$ cat config.mk
export PLATFORM = asap7
export DESIGN_NAME = load_store_unit
export DESIGN_NICKNAME = d
export VERILOG_FILES = /design/src/rtl/load_store_unit.sv
export SDC_FILE = /design/constraint.sdc
export NUM_CORES = 1
export LEC_CHECK = 0
export BUFFER_PORTS_ARGS = -buffer_cell BUFx2_ASAP7_75t_R
export CAP_MARGIN = 5
export CORE_ASPECT_RATIO = 0.8
export CORE_MARGIN = 1.2
export CORE_UTILIZATION = 48
export CORNER = BC
export DETAILED_ROUTE_END_ITERATION = 7
export MAX_ROUTING_LAYER = M5
export PLACE_DENSITY = 0.81
export SLEW_MARGIN = 10
export SYNTH_ARGS = -nofsm -noshare
export SYNTH_HDL_FRONTEND = slang
export SYNTH_SLANG_ARGS = --single-unit
$ cat constraint.sdc
# times in ps, capacitances in fF
create_clock -name clk -period 205 [get_ports clk]
set_clock_uncertainty 5 [all_clocks]
set_input_delay 10.25 -clock clk [delete_from_list [all_inputs] [get_ports clk]]
set_output_delay 10.25 -clock clk [all_outputs]
set_load 1 [all_outputs]
$ cat src/rtl/load_store_unit.sv
// load_store_unit
// Data-memory access unit. Turns a load/store request from the execute stage
// into one req/ack bus transaction, formats store byte lanes, and sign- or
// zero-extends load data for the Result mux. Stall holds the PC while an
// access is in flight.
//
// Ports:
//   clk, rst                    clock, synchronous active-high reset
//   MemRead, MemWrite           load / store request (both high = load)
//   funct3                      access size and sign (B/H/W/BU/HU)
//   ALUResult                   byte address
//   WriteData                   store data
//   ReadData                    extended load data, valid in DONE
//   Stall                       freeze PC / hold off register write
//   misaligned, bus_err         one-cycle error flags
//   m_req, m_we, m_addr,
//   m_wdata, m_be               data-memory request side
//   m_ack, m_rdata              data-memory completion side
module load_store_unit #(
  parameter int unsigned TIMEOUT_CYCLES = 255
) (
  input  logic        clk,
  input  logic        rst,
  input  logic        MemRead,
  input  logic        MemWrite,
  input  logic [2:0]  funct3,
  input  logic [31:0] ALUResult,
  input  logic [31:0] WriteData,
  output logic [31:0] ReadData,
  output logic        Stall,
  output logic        misaligned,
  output logic        bus_err,
  output logic        m_req,
  output logic        m_we,
  output logic [31:0] m_addr,
  output logic [31:0] m_wdata,
  output logic [3:0]  m_be,
  input  logic        m_ack,
  input  logic [31:0] m_rdata
);

  typedef enum logic [1:0] {IDLE, ACCESS, DONE} state_t;

  localparam logic [7:0] LAST_CNT = 8'(TIMEOUT_CYCLES - 1);

  state_t      state_q, state_d;
  logic [7:0]  cnt_q, cnt_d;
  logic [31:0] rdata_q, rdata_d;
  logic [31:0] addr_q, addr_d;
  logic [31:0] wdata_q, wdata_d;
  logic [3:0]  be_q, be_d;
  logic [2:0]  f3_q, f3_d;
  logic [1:0]  off_q, off_d;
  logic        we_q, we_d;
  logic        err_q, err_d;

  logic        req;
  logic        aligned;
  logic [3:0]  be_fmt;
  logic [31:0] wdata_fmt;
  logic [31:0] load_ext;

  // Request decode: alignment check and store lane formatting. funct3[1:0]
  // selects the size; 1x (W and the reserved codes) is a full word.
  always_comb begin
    req       = MemRead | MemWrite;
    aligned   = 1'b1;
    be_fmt    = 4'b1111;
    wdata_fmt = WriteData;
    case (funct3[1:0])
      2'b00: begin
        be_fmt    = 4'b0001 << ALUResult[1:0];
        wdata_fmt = {4{WriteData[7:0]}};
      end
      2'b01: begin
        aligned   = ~ALUResult[0];
        be_fmt    = ALUResult[1] ? 4'b1100 : 4'b0011;
        wdata_fmt = {2{WriteData[15:0]}};
      end
      default: aligned = (ALUResult[1:0] == 2'b00);
    endcase
  end

  // Load extraction uses the captured offset and size so the result does not
  // depend on whatever the execute stage presents during ACCESS.
  always_comb begin
    logic [7:0]  lane_b;
    logic [15:0] lane_h;
    lane_b   = m_rdata[8*off_q +: 8];
    lane_h   = m_rdata[16*off_q[1] +: 16];
    load_ext = m_rdata;
    case (f3_q[1:0])
      2'b00:   load_ext = {{24{lane_b[7] & ~f3_q[2]}}, lane_b};
      2'b01:   load_ext = {{16{lane_h[15] & ~f3_q[2]}}, lane_h};
      default: load_ext = m_rdata;
    endcase
  end

  // Next-state logic. A request is only accepted in IDLE; DONE always
  // returns to IDLE so the still-presented instruction is not re-issued.
  always_comb begin
    state_d = state_q;
    cnt_d   = cnt_q;
    rdata_d = rdata_q;
    addr_d  = addr_q;
    wdata_d = wdata_q;
    be_d    = be_q;
    f3_d    = f3_q;
    off_d   = off_q;
    we_d    = we_q;
    err_d   = err_q;
    case (state_q)
      IDLE: begin
        err_d = 1'b0;
        if (req && aligned) begin
          state_d = ACCESS;
          cnt_d   = 8'd0;
          rdata_d = 32'd0;
          addr_d  = {ALUResult[31:2], 2'b00};
          wdata_d = wdata_fmt;
          we_d    = MemWrite & ~MemRead;
          be_d    = (MemWrite & ~MemRead) ? be_fmt : 4'b0000;
          f3_d    = funct3;
          off_d   = ALUResult[1:0];
        end
      end
      ACCESS: begin
        if (m_ack) begin
          state_d = DONE;
          rdata_d = we_q ? 32'd0 : load_ext;
        end else if (cnt_q == LAST_CNT) begin
          state_d = DONE;
          rdata_d = 32'd0;
          err_d   = 1'b1;
        end else begin
          cnt_d = cnt_q + 8'd1;
        end
      end
      DONE:    state_d = IDLE;
      default: state_d = IDLE;
    endcase
  end

  always_ff @(posedge clk) begin
    if (rst) begin
      state_q <= IDLE;
      cnt_q   <= 8'd0;
      rdata_q <= 32'd0;
      addr_q  <= 32'd0;
      wdata_q <= 32'd0;
      be_q    <= 4'd0;
      f3_q    <= 3'd0;
      off_q   <= 2'd0;
      we_q    <= 1'b0;
      err_q   <= 1'b0;
    end else begin
      state_q <= state_d;
      cnt_q   <= cnt_d;
      rdata_q <= rdata_d;
      addr_q  <= addr_d;
      wdata_q <= wdata_d;
      be_q    <= be_d;
      f3_q    <= f3_d;
      off_q   <= off_d;
      we_q    <= we_d;
      err_q   <= err_d;
    end
  end

  // Bus outputs come from state and registers only. The IDLE-cycle Stall and
  // misaligned flags are combinational and masked while reset is held.
  always_comb begin
    m_req      = (state_q == ACCESS);
    m_we       = (state_q == ACCESS) & we_q;
    m_be       = ((state_q == ACCESS) && we_q) ? be_q : 4'b0000;
    m_addr     = addr_q;
    m_wdata    = wdata_q;
    ReadData   = (state_q == DONE) ? rdata_q : 32'd0;
    bus_err    = (state_q == DONE) & err_q;
    Stall      = (state_q == ACCESS) |
                 ((state_q == IDLE) & req & aligned & ~rst);
    misaligned = (state_q == IDLE) & req & ~aligned & ~rst;
  end

endmodule

==> results of run 1 <==
how the worst max path moves through the flow:
stage,from,end,slack [ps],cells past startpoint
2_1_floorplan,cnt_q[1],rdata_q[19],-10,6
3_3_place_gp,cnt_q[4],rdata_q[9],-3,6
3_5_place_dp,cnt_q[4],rdata_q[9],-7,6
4_1_cts,state_q[1],Stall,-3,6
5_1_grt,state_q[1],m_wdata[4],-10,8
6_report,state_q[1],m_wdata[4],-6,8
worst max-delay path, stage by stage (launching register included):
cell,delay [ps]
DFFHQNx2_ASAP7_75t_R,47
BUFx6f_ASAP7_75t_R,16
NAND2x2_ASAP7_75t_R,8
BUFx3_ASAP7_75t_R,16
AOI211x1_ASAP7_75t_R,17
NOR2x1_ASAP7_75t_R,23
BUFx5_ASAP7_75t_R,31
AO22x1_ASAP7_75t_R,25
BUFx2_ASAP7_75t_R,14
layout by cell type (no fill, tap or decap), drive strengths merged:
cell      n
AND2     51
AND3     17
AND4      2
AO21     82
AO22     60
AO221     8
AO222     7
AO32      9
AOI21    19
AOI211    1
AOI22     1
AOI221    1
BUF     615
DFFHQN  115
INV      93
NAND2    36
NOR2     42
NOR3      1
OA21     30
OA211    15
OAI21     8
OAI22     4
OR2      36
OR3       9
OR4       2
OR5       1
TIELO     2
XNOR2     1
cells by family (layout without fill, tap and decap cells):
| logic type | after synthesis | after routing | share of synthesized area |
|---|---|---|---|
| AOI/OAI and AO/OA | 245 | 245 | 0.316 |
| buffers and inverters | 146 | 708 | 0.0939 |
| and+or+nand+nor | 197 | 197 | 0.203 |
| xor gates and xnor gates | 1 | 1 | 0.00184 |
| DFF | 115 | 115 | 0.385 |
| other | 1 | 2 | 0.000502 |
power groups by stage:
| stage | sequential, µW | combinational (µW) | clock (µW) |
|---|---|---|---|
| floorplan | 976 | 365 | 0 |
| global placement | 980 | 496 | 0 |
| detailed placement | 980 | 499 | 0 |
| CTS | 956 | 623 | 1150 |
| global route | 959 | 740 | 1180 |
| finish | 958 | 718 | 1150 |
routing by layer:
| layer | vias up | routed length, µm |
|---|---|---|
| M7 | - | 0 |
| M5 | 0 | 165 |
| M6 | 0 | 0 |
| M1 | 3497 | - |
| M2 | 4797 | 943 |
| M4 | 167 | 396 |
| M3 | 841 | 1530 |
state kept, by name, summed over array words and instances, names as in the netlist:
signal and flops:
cnt_q 8, m_addr 30, f3_q 3, rdata_q 32, err_q 1, be_q 4, we_q 1, m_wdata 32
state_q 2, off_q 2
cell type report:
type                    instances  area, µm²
multi-input cells             443       45.7
repair buffers                587       45.3
fillers                       680       41.2
flip-flops and latches        115       33.5
clock buffers                  28       5.63
inverters                      89       3.95
well taps                      88       2.57
clock inverters                 4      0.292
tie cells                       2     0.0875
through the flow:
stage                     utilization  cell area, µm²  setup TNS [ps]  setup WS, ps  std cells
after floorplan                     -            87.2            -250         -9.73        706
after global placement          0.582             104           -20.3         -3.13        976
after detailed placement        0.582             104           -45.4         -7.25        976
after CTS                       0.714             127           -6.72         -3.01       1231
after global routing            0.769             137            -476         -9.66       1356
final                           0.769             137            -126         -5.88       1356
what timing repair did:
action	4_1_cts	5_1_grt
pin swaps	4	6
gates cloned	5	2
endpoints found under the hold margin	107	88
resized for setup	42	18
hold buffers	207	113
setup endpoints to repair	41	120
setup buffers	11	11
==> out/summary.json, run 1 <==
{
  "placementRows": 44,
  "status": "finished with violations",
  "switching_component_of_the_power_uw": 732,
  "timing.reg2reg.setup_slack_ps": -6,
  "finalNetCount": 1359,
  "grt_use_m2": 0.262,
  "route.final.wire_length_um": 3040,
  "yosys_register_bits": 115,
  "synth_cell_type_count": 34,
  "worst_setup_slack_final_ps": -5.88,
  "netlist_area_um2": 87.1,
  "hp-class": "in -> reg",
  "timing.final.max_slew_violations": 0,
  "total_routing_usage_gr": 0.161,
  "final_layout_size_suffix_gt1_frac": 0.610,
  "post_synth.cell_area_avg_um2": 0.124,
  "leakagePower_uw": 0.0914,
  "rr_endpoint": "m_wdata[4]",
  "max_freq_mhz": 4740,
  "maxCapViolations": 0,
  "period_minus_slack_ps": 211,
  "ctsHtreeMaxLevel": 4,
  "detailed_place_hpwl_um": 1640,
  "initial_utilization": 0.489,
  "avgRoutedWirePerCell_um": 2.24,
  "cp.arrival_ps": 261,
  "overflow": 0,
  "max-slew-margin-rel": 0.696,
  "rsz0062_at_grt": "true",
  "fp.dieW_um": 17.5,
  "ys_seq_area_frac": 0.385,
  "p_int_uw": 2100,
  "detail_route.vias_per_cell": 6.86,
  "mapped_cells": 705,
  "clock_path_buffers": 2,
  "clock_tree.root_cell": "BUFx4_ASAP7_75t_R",
  "diodes": 0,
  "io_pins": 209,
  "sequentialPowerShare": 0.339,
  "tritoncts": "built",
  "hold_path.startpoint": "m_rdata[31]",
  "cp_max_fo": 24,
  "synth.most_common_cell": "DFFHQNx1_ASAP7_75t_R",
  "max_slew.worst_pin.slew_ps": 97.4,
  "critical_path.endpoint_type": "flop",
  "worst-r2r-cell-count": 8,
  "globalplace.congestion": 0.638,
  "gr-max-usage-layer": "M2",
  "timing.critical_path.from_type": "flop",
  "floorplan_core_area_um2": 178,
  "detailroute.via_count": 9302,
  "design_power_total_uw": 2830,
  "io_buffer_count": 206,
  "final-setup-viol-count": 46,
  "yosys.area.top_type_share": 0.385,
  "timing.final.hold_violations": 0,
  "synth_common_cells": "115 x DFFHQNx1_ASAP7_75t_R, 88 x INVx1_ASAP7_75t_R, 82 x AO21x1_ASAP7_75t_R",
  "drcViolationCount": 0,
  "yosys-top-cells-area": "DFFHQNx1_ASAP7_75t_R 38%, AO22x1_ASAP7_75t_R 9.0%, AO21x1_ASAP7_75t_R 8.2%, AND2x2_ASAP7_75t_R 5.1%, BUFx2_ASAP7_75t_R 4.5%",
  "switching_share": 0.259,
  "violations": "setup timing",
  "pwr_density_cell_nw_per_um2": 20600,
  "dieArea_um2": 252,
  "number_of_routed_nets_with_antenna_violations": 0,
  "synth.largest_area_cell": "DFFHQNx1_ASAP7_75t_R",
  "hold_end": "rdata_q[31]",
  "fin_hold_ws_ps": 1.48,
  "clock-sinks": 115,
  "grt_pass1_vias": 8036,
  "p_clk_frac": 0.408,
  "die_height_um": 14.5,
  "number_of_buffers_created_by_cts": 17,
  "worstSkewPairLatency_ps": 62,
  "yosysWarningCount": 1,
  "grtUsagem3": 0.252,
  "final.period_utilization": 1.03,
  "grt_max_degree": 49,
  "use_m4": 0.0472,
  "asyncSetResetFlopFracSynth": 0,
  "vdd_drop_max_mv": 8.95,
  "whs_path_depth": 6,
  "detailedRoute.firstPassIterationCount": 4,
  "crit_required_ps": 255,
  "grt_pass1_wl_um": 4010,
  "ys.flop_type": "DFFHQNx1_ASAP7_75t_R",
  "area_delta_synth_final_pct": 57.4,
  "worst_r2r_startpoint": "state_q[1]",
  "detailedRoute.firstIterationViolations": 293,
  "clock_slew_at_the_register_clock_pins_of_the_worst_setup_and_hold_paths_ps": 10,
  "crit_type": "reg -> reg",
  "pwr-share-comb": 0.254
}
(Power assumes the default switching activity.)
==> inputs of run 2 (changes only) <==
ABC_AREA = 1   (was not set)
ABC_CLOCK_PERIOD_IN_PS = 205   (was not set)
PLACE_DENSITY = 0.8   (was 0.81)
==> out/summary.json, run 2 <==
{
  "status": "completed",
  "mapped_cells": 752,
  "final.period_utilization": 0.995,
  "yosys-top-cells-area": "DFFHQNx1_ASAP7_75t_R 36%, OAI21x1_ASAP7_75t_R 11%, INVx1_ASAP7_75t_R 6.8%, AOI21x1_ASAP7_75t_R 6.3%, AO22x1_ASAP7_75t_R 5.3%",
  "leading_cell_type_in_the_layout_fill_and_taps_excluded": "BUFx2_ASAP7_75t_R",
  "yosysWarningCount": 1,
  "grt_max_degree": 41,
  "total_routing_usage_gr": 0.149,
  "synth_common_cells": "143 x INVx1_ASAP7_75t_R, 115 x DFFHQNx1_ASAP7_75t_R, 89 x OAI21x1_ASAP7_75t_R",
  "overflow": 0,
  "cpLargestDelayFamily": "buffers and inverters",
  "asyncSetResetFlopFracSynth": 0,
  "crit_required_ps": 252,
  "post_synth.cell_area_avg_um2": 0.123,
  "final-setup-viol-count": 0,
  "number_of_routed_nets_with_antenna_violations": 0,
  "die_height_um": 14.8,
  "detailedRoute.firstIterationViolations": 150,
  "design_power_total_uw": 2780,
  "maxCapViolations": 0,
  "detailroute.via_count": 9297,
  "finalNetCount": 1418,
  "cp.arrival_ps": 251,
  "m4_length_um": 333,
  "grt_pass1_wl_um": 3900,
  "crit_path_cell_trace": "AND2x2 > OAI21x1 > NOR2x2 > BUFx6f > NOR2x2 > BUFx6f > AO22x2 > BUFx2",
  "max_freq_mhz": 4900,
  "dr_wl_m3_um": 1390,
  "crit_type": "reg -> reg",
  "most-common-layout-cells": "547 x BUFx2_ASAP7_75t_R, 143 x INVx1_ASAP7_75t_R, 115 x DFFHQNx1_ASAP7_75t_R",
  "io_pins": 209,
  "ctsHtreeMaxLevel": 4,
  "floorplan_core_area_um2": 188,
  "drcViolationCount": 0,
  "cp.buffers_inverters": 3,
  "yosys.area.top_type_share": 0.364,
  "io_buffer_count": 206,
  "initial_utilization": 0.491,
  "detailedRoute.firstPassIterationCount": 4,
  "max-slew-margin-rel": 0.624,
  "timing.final.max_slew_violations": 0,
  "clock_tree.root_cell": "BUFx4_ASAP7_75t_R",
  "avgRoutedWirePerCell_um": 2.02,
  "clock-sinks": 115,
  "synth_cell_type_count": 28,
  "final_layout_size_suffix_gt1_frac": 0.539,
  "ys_seq_area_frac": 0.364,
  "area_delta_synth_final_pct": 52.9,
  "hp-class": "in -> reg",
  "grt_pass1_vias": 7989,
  "detailed_place_hpwl_um": 1700,
  "num-fill-cells": 838,
  "slowest_stage": "DFFHQNx1_ASAP7_75t_R",
  "route.final.wire_length_um": 2860,
  "period_minus_slack_ps": 204,
  "yosys_register_bits": 115,
  "max_slew.worst_pin.slew_ps": 120,
  "final_cell_count_no_fill": 1417,
  "dieArea_um2": 265,
  "detail_route.vias_per_cell": 6.56,
  "number_of_buffers_created_by_cts": 17,
  "synth.most_common_cell": "INVx1_ASAP7_75t_R",
  "ys.flop_type": "DFFHQNx1_ASAP7_75t_R",
  "leakagePower_uw": 0.0887,
  "pwr_density_cell_nw_per_um2": 19700,
  "timing.final.hold_violations": 0,
  "vdd_drop_max_mv": 12.8,
  "rsz0062_at_grt": "true",
  "globalplace.congestion": 0.607,
  "dpl.cell_count": 1027,
  "clock_path_buffers": 2,
  "m2Wirelength_um": 971,
  "netlist_area_um2": 92.1,
  "timing.critical_path.from_type": "flop",
  "critical_path.endpoint_type": "flop",
  "top_signal_layer_used": "M5",
  "worstSkewPairLatency_ps": 61,
  "fp.dieW_um": 17.9,
  "cp_max_fo": 26,
  "multi_input_area_um2": 47.1,
  "regArea_um2": 33.5,
  "tritoncts": "built",
  "clock_slew_at_the_register_clock_pins_of_the_worst_setup_and_hold_paths_ps": 11,
  "placementRows": 45,
  "slowest_delay_ps": 44,
  "synth.largest_area_cell": "DFFHQNx1_ASAP7_75t_R",
  "diodes": 0
}
## run 2: logic make-up (layout without fill, tap and decap cells)
family | after synthesis | after routing | share of synthesized area
buf+inv | 199 | 773 | 0.125
simple gates | 172 | 172 | 0.169
compound gates | 262 | 262 | 0.336
flops | 115 | 115 | 0.364
xor+xnor | 3 | 3 | 0.00522
other cells | 1 | 2 | 0.000475
## run 2: final cells by class
class	instances	area share
tie	2	0.000621
clock inverter	7	0.00455
tap	90	0.0186
multi-input combinational	437	0.335
clock buffer	25	0.0373
inverter	145	0.0452
timing repair buffer	596	0.321
sequential	115	0.238
## run 2: worst paths after layout
check / start / end / slack [ps] / cells past startpoint
worst max-delay path: state_q[1] / m_wdata[21] / 1 / 8
worst min-delay path: funct3[1] / f3_q[1] / 0.9 / 4
worst max register to register: state_q[1] / m_wdata[21] / 1 / 8
worst min register to register: we_q / we_q / 31 / 1
## run 2: tightest hold or removal path, delay by kind of cell
| kind | cells | cell delay (ps) |
|---|---|---|
| buf+inv | 3 | 48 |
| compound gates | 1 | 19 |
## run 2: power breakdown
part / switching (µW) / internal [µW] / leakage, µW
combinational: 351 / 335 / 0.0644
clock: 404 / 739 / 0.00551
sequential: 20.7 / 926 / 0.0188
## run 2: what timing repair did
action | in CTS | in global routing
setup buffers | 4 | 7
setup endpoints to repair | 35 | 75
hold buffers | 215 | 133
pin swaps | 0 | 7
cloned | 0 | 1
gates resized for setup | 2 | 23
hold endpoints to repair | 115 | 92
## run 2: per-layer routing
layer  GRT usage  up-vias
M7             -        -
M6             -        0
M5        0.0371        0
M4        0.0446      166
M3         0.228      716
M2         0.249     4838
M1             -     3577
## run 2: stage by stage
step | hold WS, ps | area (µm²) | TNS [ps] | setup slack [ps] | utilization
after CTS | -26.4 | 130 | -8.97 | -2.89 | 0.692
after detailed placement | 19.6 | 108 | 0 | 10.0 | 0.575
after global routing | 0.585 | 141 | -23.6 | -4.93 | 0.751
after global placement | 19.3 | 108 | 0 | 14.0 | 0.575
after floorplan | 7.72 | 92.2 | 0 | 9.01 | -
final | 0.858 | 141 | 0 | 0.978 | 0.751
==> inputs of run 3 (changes only) <==
CORE_ASPECT_RATIO = 1.25   (was 0.8)
==> out/summary.json, run 3 (same netlist as run 2, synthesis figures left out) <==
{
  "post-place-ws_ps": 7.64,
  "area_delta_synth_final_pct": 54.1,
  "timing.final.max_slew_violations": 0,
  "timing.reg2reg.setup_slack_ps": -5,
  "endpoint": "m_wdata[29]",
  "worstSkewPairLatency_ps": 62,
  "total_routing_usage_gr": 0.159,
  "pwr_density_cell_nw_per_um2": 19000,
  "vdd_drop_max_mv": 8.00,
  "most-common-layout-cells": "553 x BUFx2_ASAP7_75t_R, 142 x INVx1_ASAP7_75t_R, 113 x DFFHQNx1_ASAP7_75t_R",
  "grt_pass1_wl_um": 4100,
  "timing.final.hold_violations": 0,
  "detail_route.vias_per_cell": 6.59,
  "floorplan_core_area_um2": 186,
  "io_buffer_count": 206,
  "cp.arrival_ps": 255,
  "num-fill-cells": 676,
  "status": "finished with violations",
  "finalNetCount": 1425,
  "die_height_um": 17.9,
  "worst_r2r_startpoint": "state_q[0]",
  "maxCapViolations": 0,
  "rsz0062_at_grt": "true",
  "number_of_routed_nets_with_antenna_violations": 0,
  "detailedRoute.firstIterationViolations": 111,
  "detailroute.via_count": 9518,
  "final_layout_size_suffix_gt1_frac": 0.542,
  "io_pins": 209,
  "diodes": 0,
  "grt_pass1_vias": 8146,
  "postLayoutCellArea_um2": 142,
  "tritoncts": "built",
  "clock-sinks": 115,
  "timing.setup.tns_ps": -12.3,
  "fin_util": 0.763,
  "detailedRoute.firstPassIterationCount": 4,
  "clock_tree.root_cell": "BUFx4_ASAP7_75t_R",
  "number_of_buffers_created_by_cts": 17,
  "initial_utilization": 0.495,
  "critical_path.startpoint": "state_q[0]",
  "fp.dieW_um": 14.8,
  "dpl-instance-area_um2": 108,
  "final-setup-viol-count": 11,
  "max_freq_mhz": 4770,
  "clock_slew_at_the_register_clock_pins_of_the_worst_setup_and_hold_paths_ps": 12,
  "hp-class": "in -> reg",
  "crit_type": "reg -> reg",
  "violations": "setup timing",
  "final.period_utilization": 1.02,
  "max_slew.worst_pin.slew_ps": 188,
  "leading_cell_type_in_the_layout_fill_and_taps_excluded": "BUFx2_ASAP7_75t_R",
  "detailed_place_hpwl_um": 1640,
  "max-slew-margin-rel": 0.413,
  "ctsHtreeMaxLevel": 4,
  "dieArea_um2": 265,
  "crit_required_ps": 250,
  "rr_endpoint": "m_wdata[29]",
  "placementRows": 56,
  "overflow": 0,
  "worst_setup_slack_final_ps": -4.79,
  "clock_path_buffers": 2,
  "avgRoutedWirePerCell_um": 2.25,
  "globalplace.congestion": 0.575,
  "period_minus_slack_ps": 210,
  "route.final.wire_length_um": 3260,
  "cp_max_fo": 19,
  "critical_path.endpoint_type": "flop",
  "worst-r2r-cell-count": 8,
  "drcViolationCount": 0,
  "leakagePower_uw": 0.0890,
  "timing.critical_path.from_type": "flop",
  "grt_max_degree": 41
}
run 3: cell types whose count changed in the layout (fill, tap and decap cells not counted), sizes merged:
cell | previous run | this run
BUF | 621 | 628
INV | 152 | 150
AND2 | 33 | 34
run 3: worst max-delay path, cell delays in order (launching register included):
cell and delay, ps:
DFFHQNx2_ASAP7_75t_R 52, AND2x4_ASAP7_75t_R 19, OAI21x1_ASAP7_75t_R 14, NOR2x2_ASAP7_75t_R 11, BUFx6f_ASAP7_75t_R 16, AND2x6_ASAP7_75t_R 23, BUFx12f_ASAP7_75t_R 17, BUFx3_ASAP7_75t_R 16
AO21x1_ASAP7_75t_R 16
run 3: timing repair:
action | in CTS | in global routing
pin swaps | 2 | 24
resized for setup | 10 | 26
setup buffers | 3 | 12
setup endpoints to repair | 39 | 54
cloned | 0 | 2
hold buffers | 218 | 137
hold endpoints to repair | 115 | 77
run 3: area by class of cell:
type / instances / area [µm²] / share of cell area
Timing Repair Buffer: 602 / 46.0 / 0.324
Tap cell: 112 / 3.27 / 0.0230
Sequential cell: 115 / 33.6 / 0.236
Inverter: 145 / 6.40 / 0.0451
Clock buffer: 26 / 4.88 / 0.0344
Tie cell: 2 / 0.0875 / 0.000616
Clock inverter: 5 / 0.423 / 0.00298
Multi-Input combinational cell: 438 / 47.4 / 0.334
run 3: how the worst min path moves through the flow:
stage               slack [ps]          start     endpoint  cells past startpoint
finish                       1     m_rdata[3]   rdata_q[3]                      6
CTS                        -25    m_rdata[26]  rdata_q[26]                      4
global placement            19  ALUResult[11]   m_addr[11]                      2
global route               0.4     m_rdata[1]   rdata_q[1]                      7
floorplan                    8   ALUResult[2]    m_addr[2]                      1
detailed placement          20   ALUResult[4]    m_addr[4]                      2
run 3: layer usage:
metal / routed length [µm] / up-vias / track usage / part of all wire
M4: 428 / 150 / 0.0402 / 0.13
M6: 0 / 0 / - / 0
M3: 1690 / 851 / 0.255 / 0.52
M7: 0 / - / - / 0
M1: - / 3591 / - / -
M5: 176 / 0 / 0.0425 / 0.054
M2: 959 / 4926 / 0.253 / 0.29
run 3: report_power, final:
part / internal, µW / switching [µW] / total, µW
combinational: 335 / 361 / 696
sequential: 926 / 24.7 / 951
clock: 663 / 384 / 1050
total: 1920 / 770 / 2690
run 3: stage by stage:
step | cells | total power, µW | hold WS [ps]
floorplan | 753 | 1340 | 7.72
global placement | 1042 | 1450 | 19.3
detailed placement | 1042 | 1450 | 19.5
CTS | 1294 | 2570 | -24.8
global route | 1445 | 2740 | 0.443
finish | 1445 | 2690 | 1.23
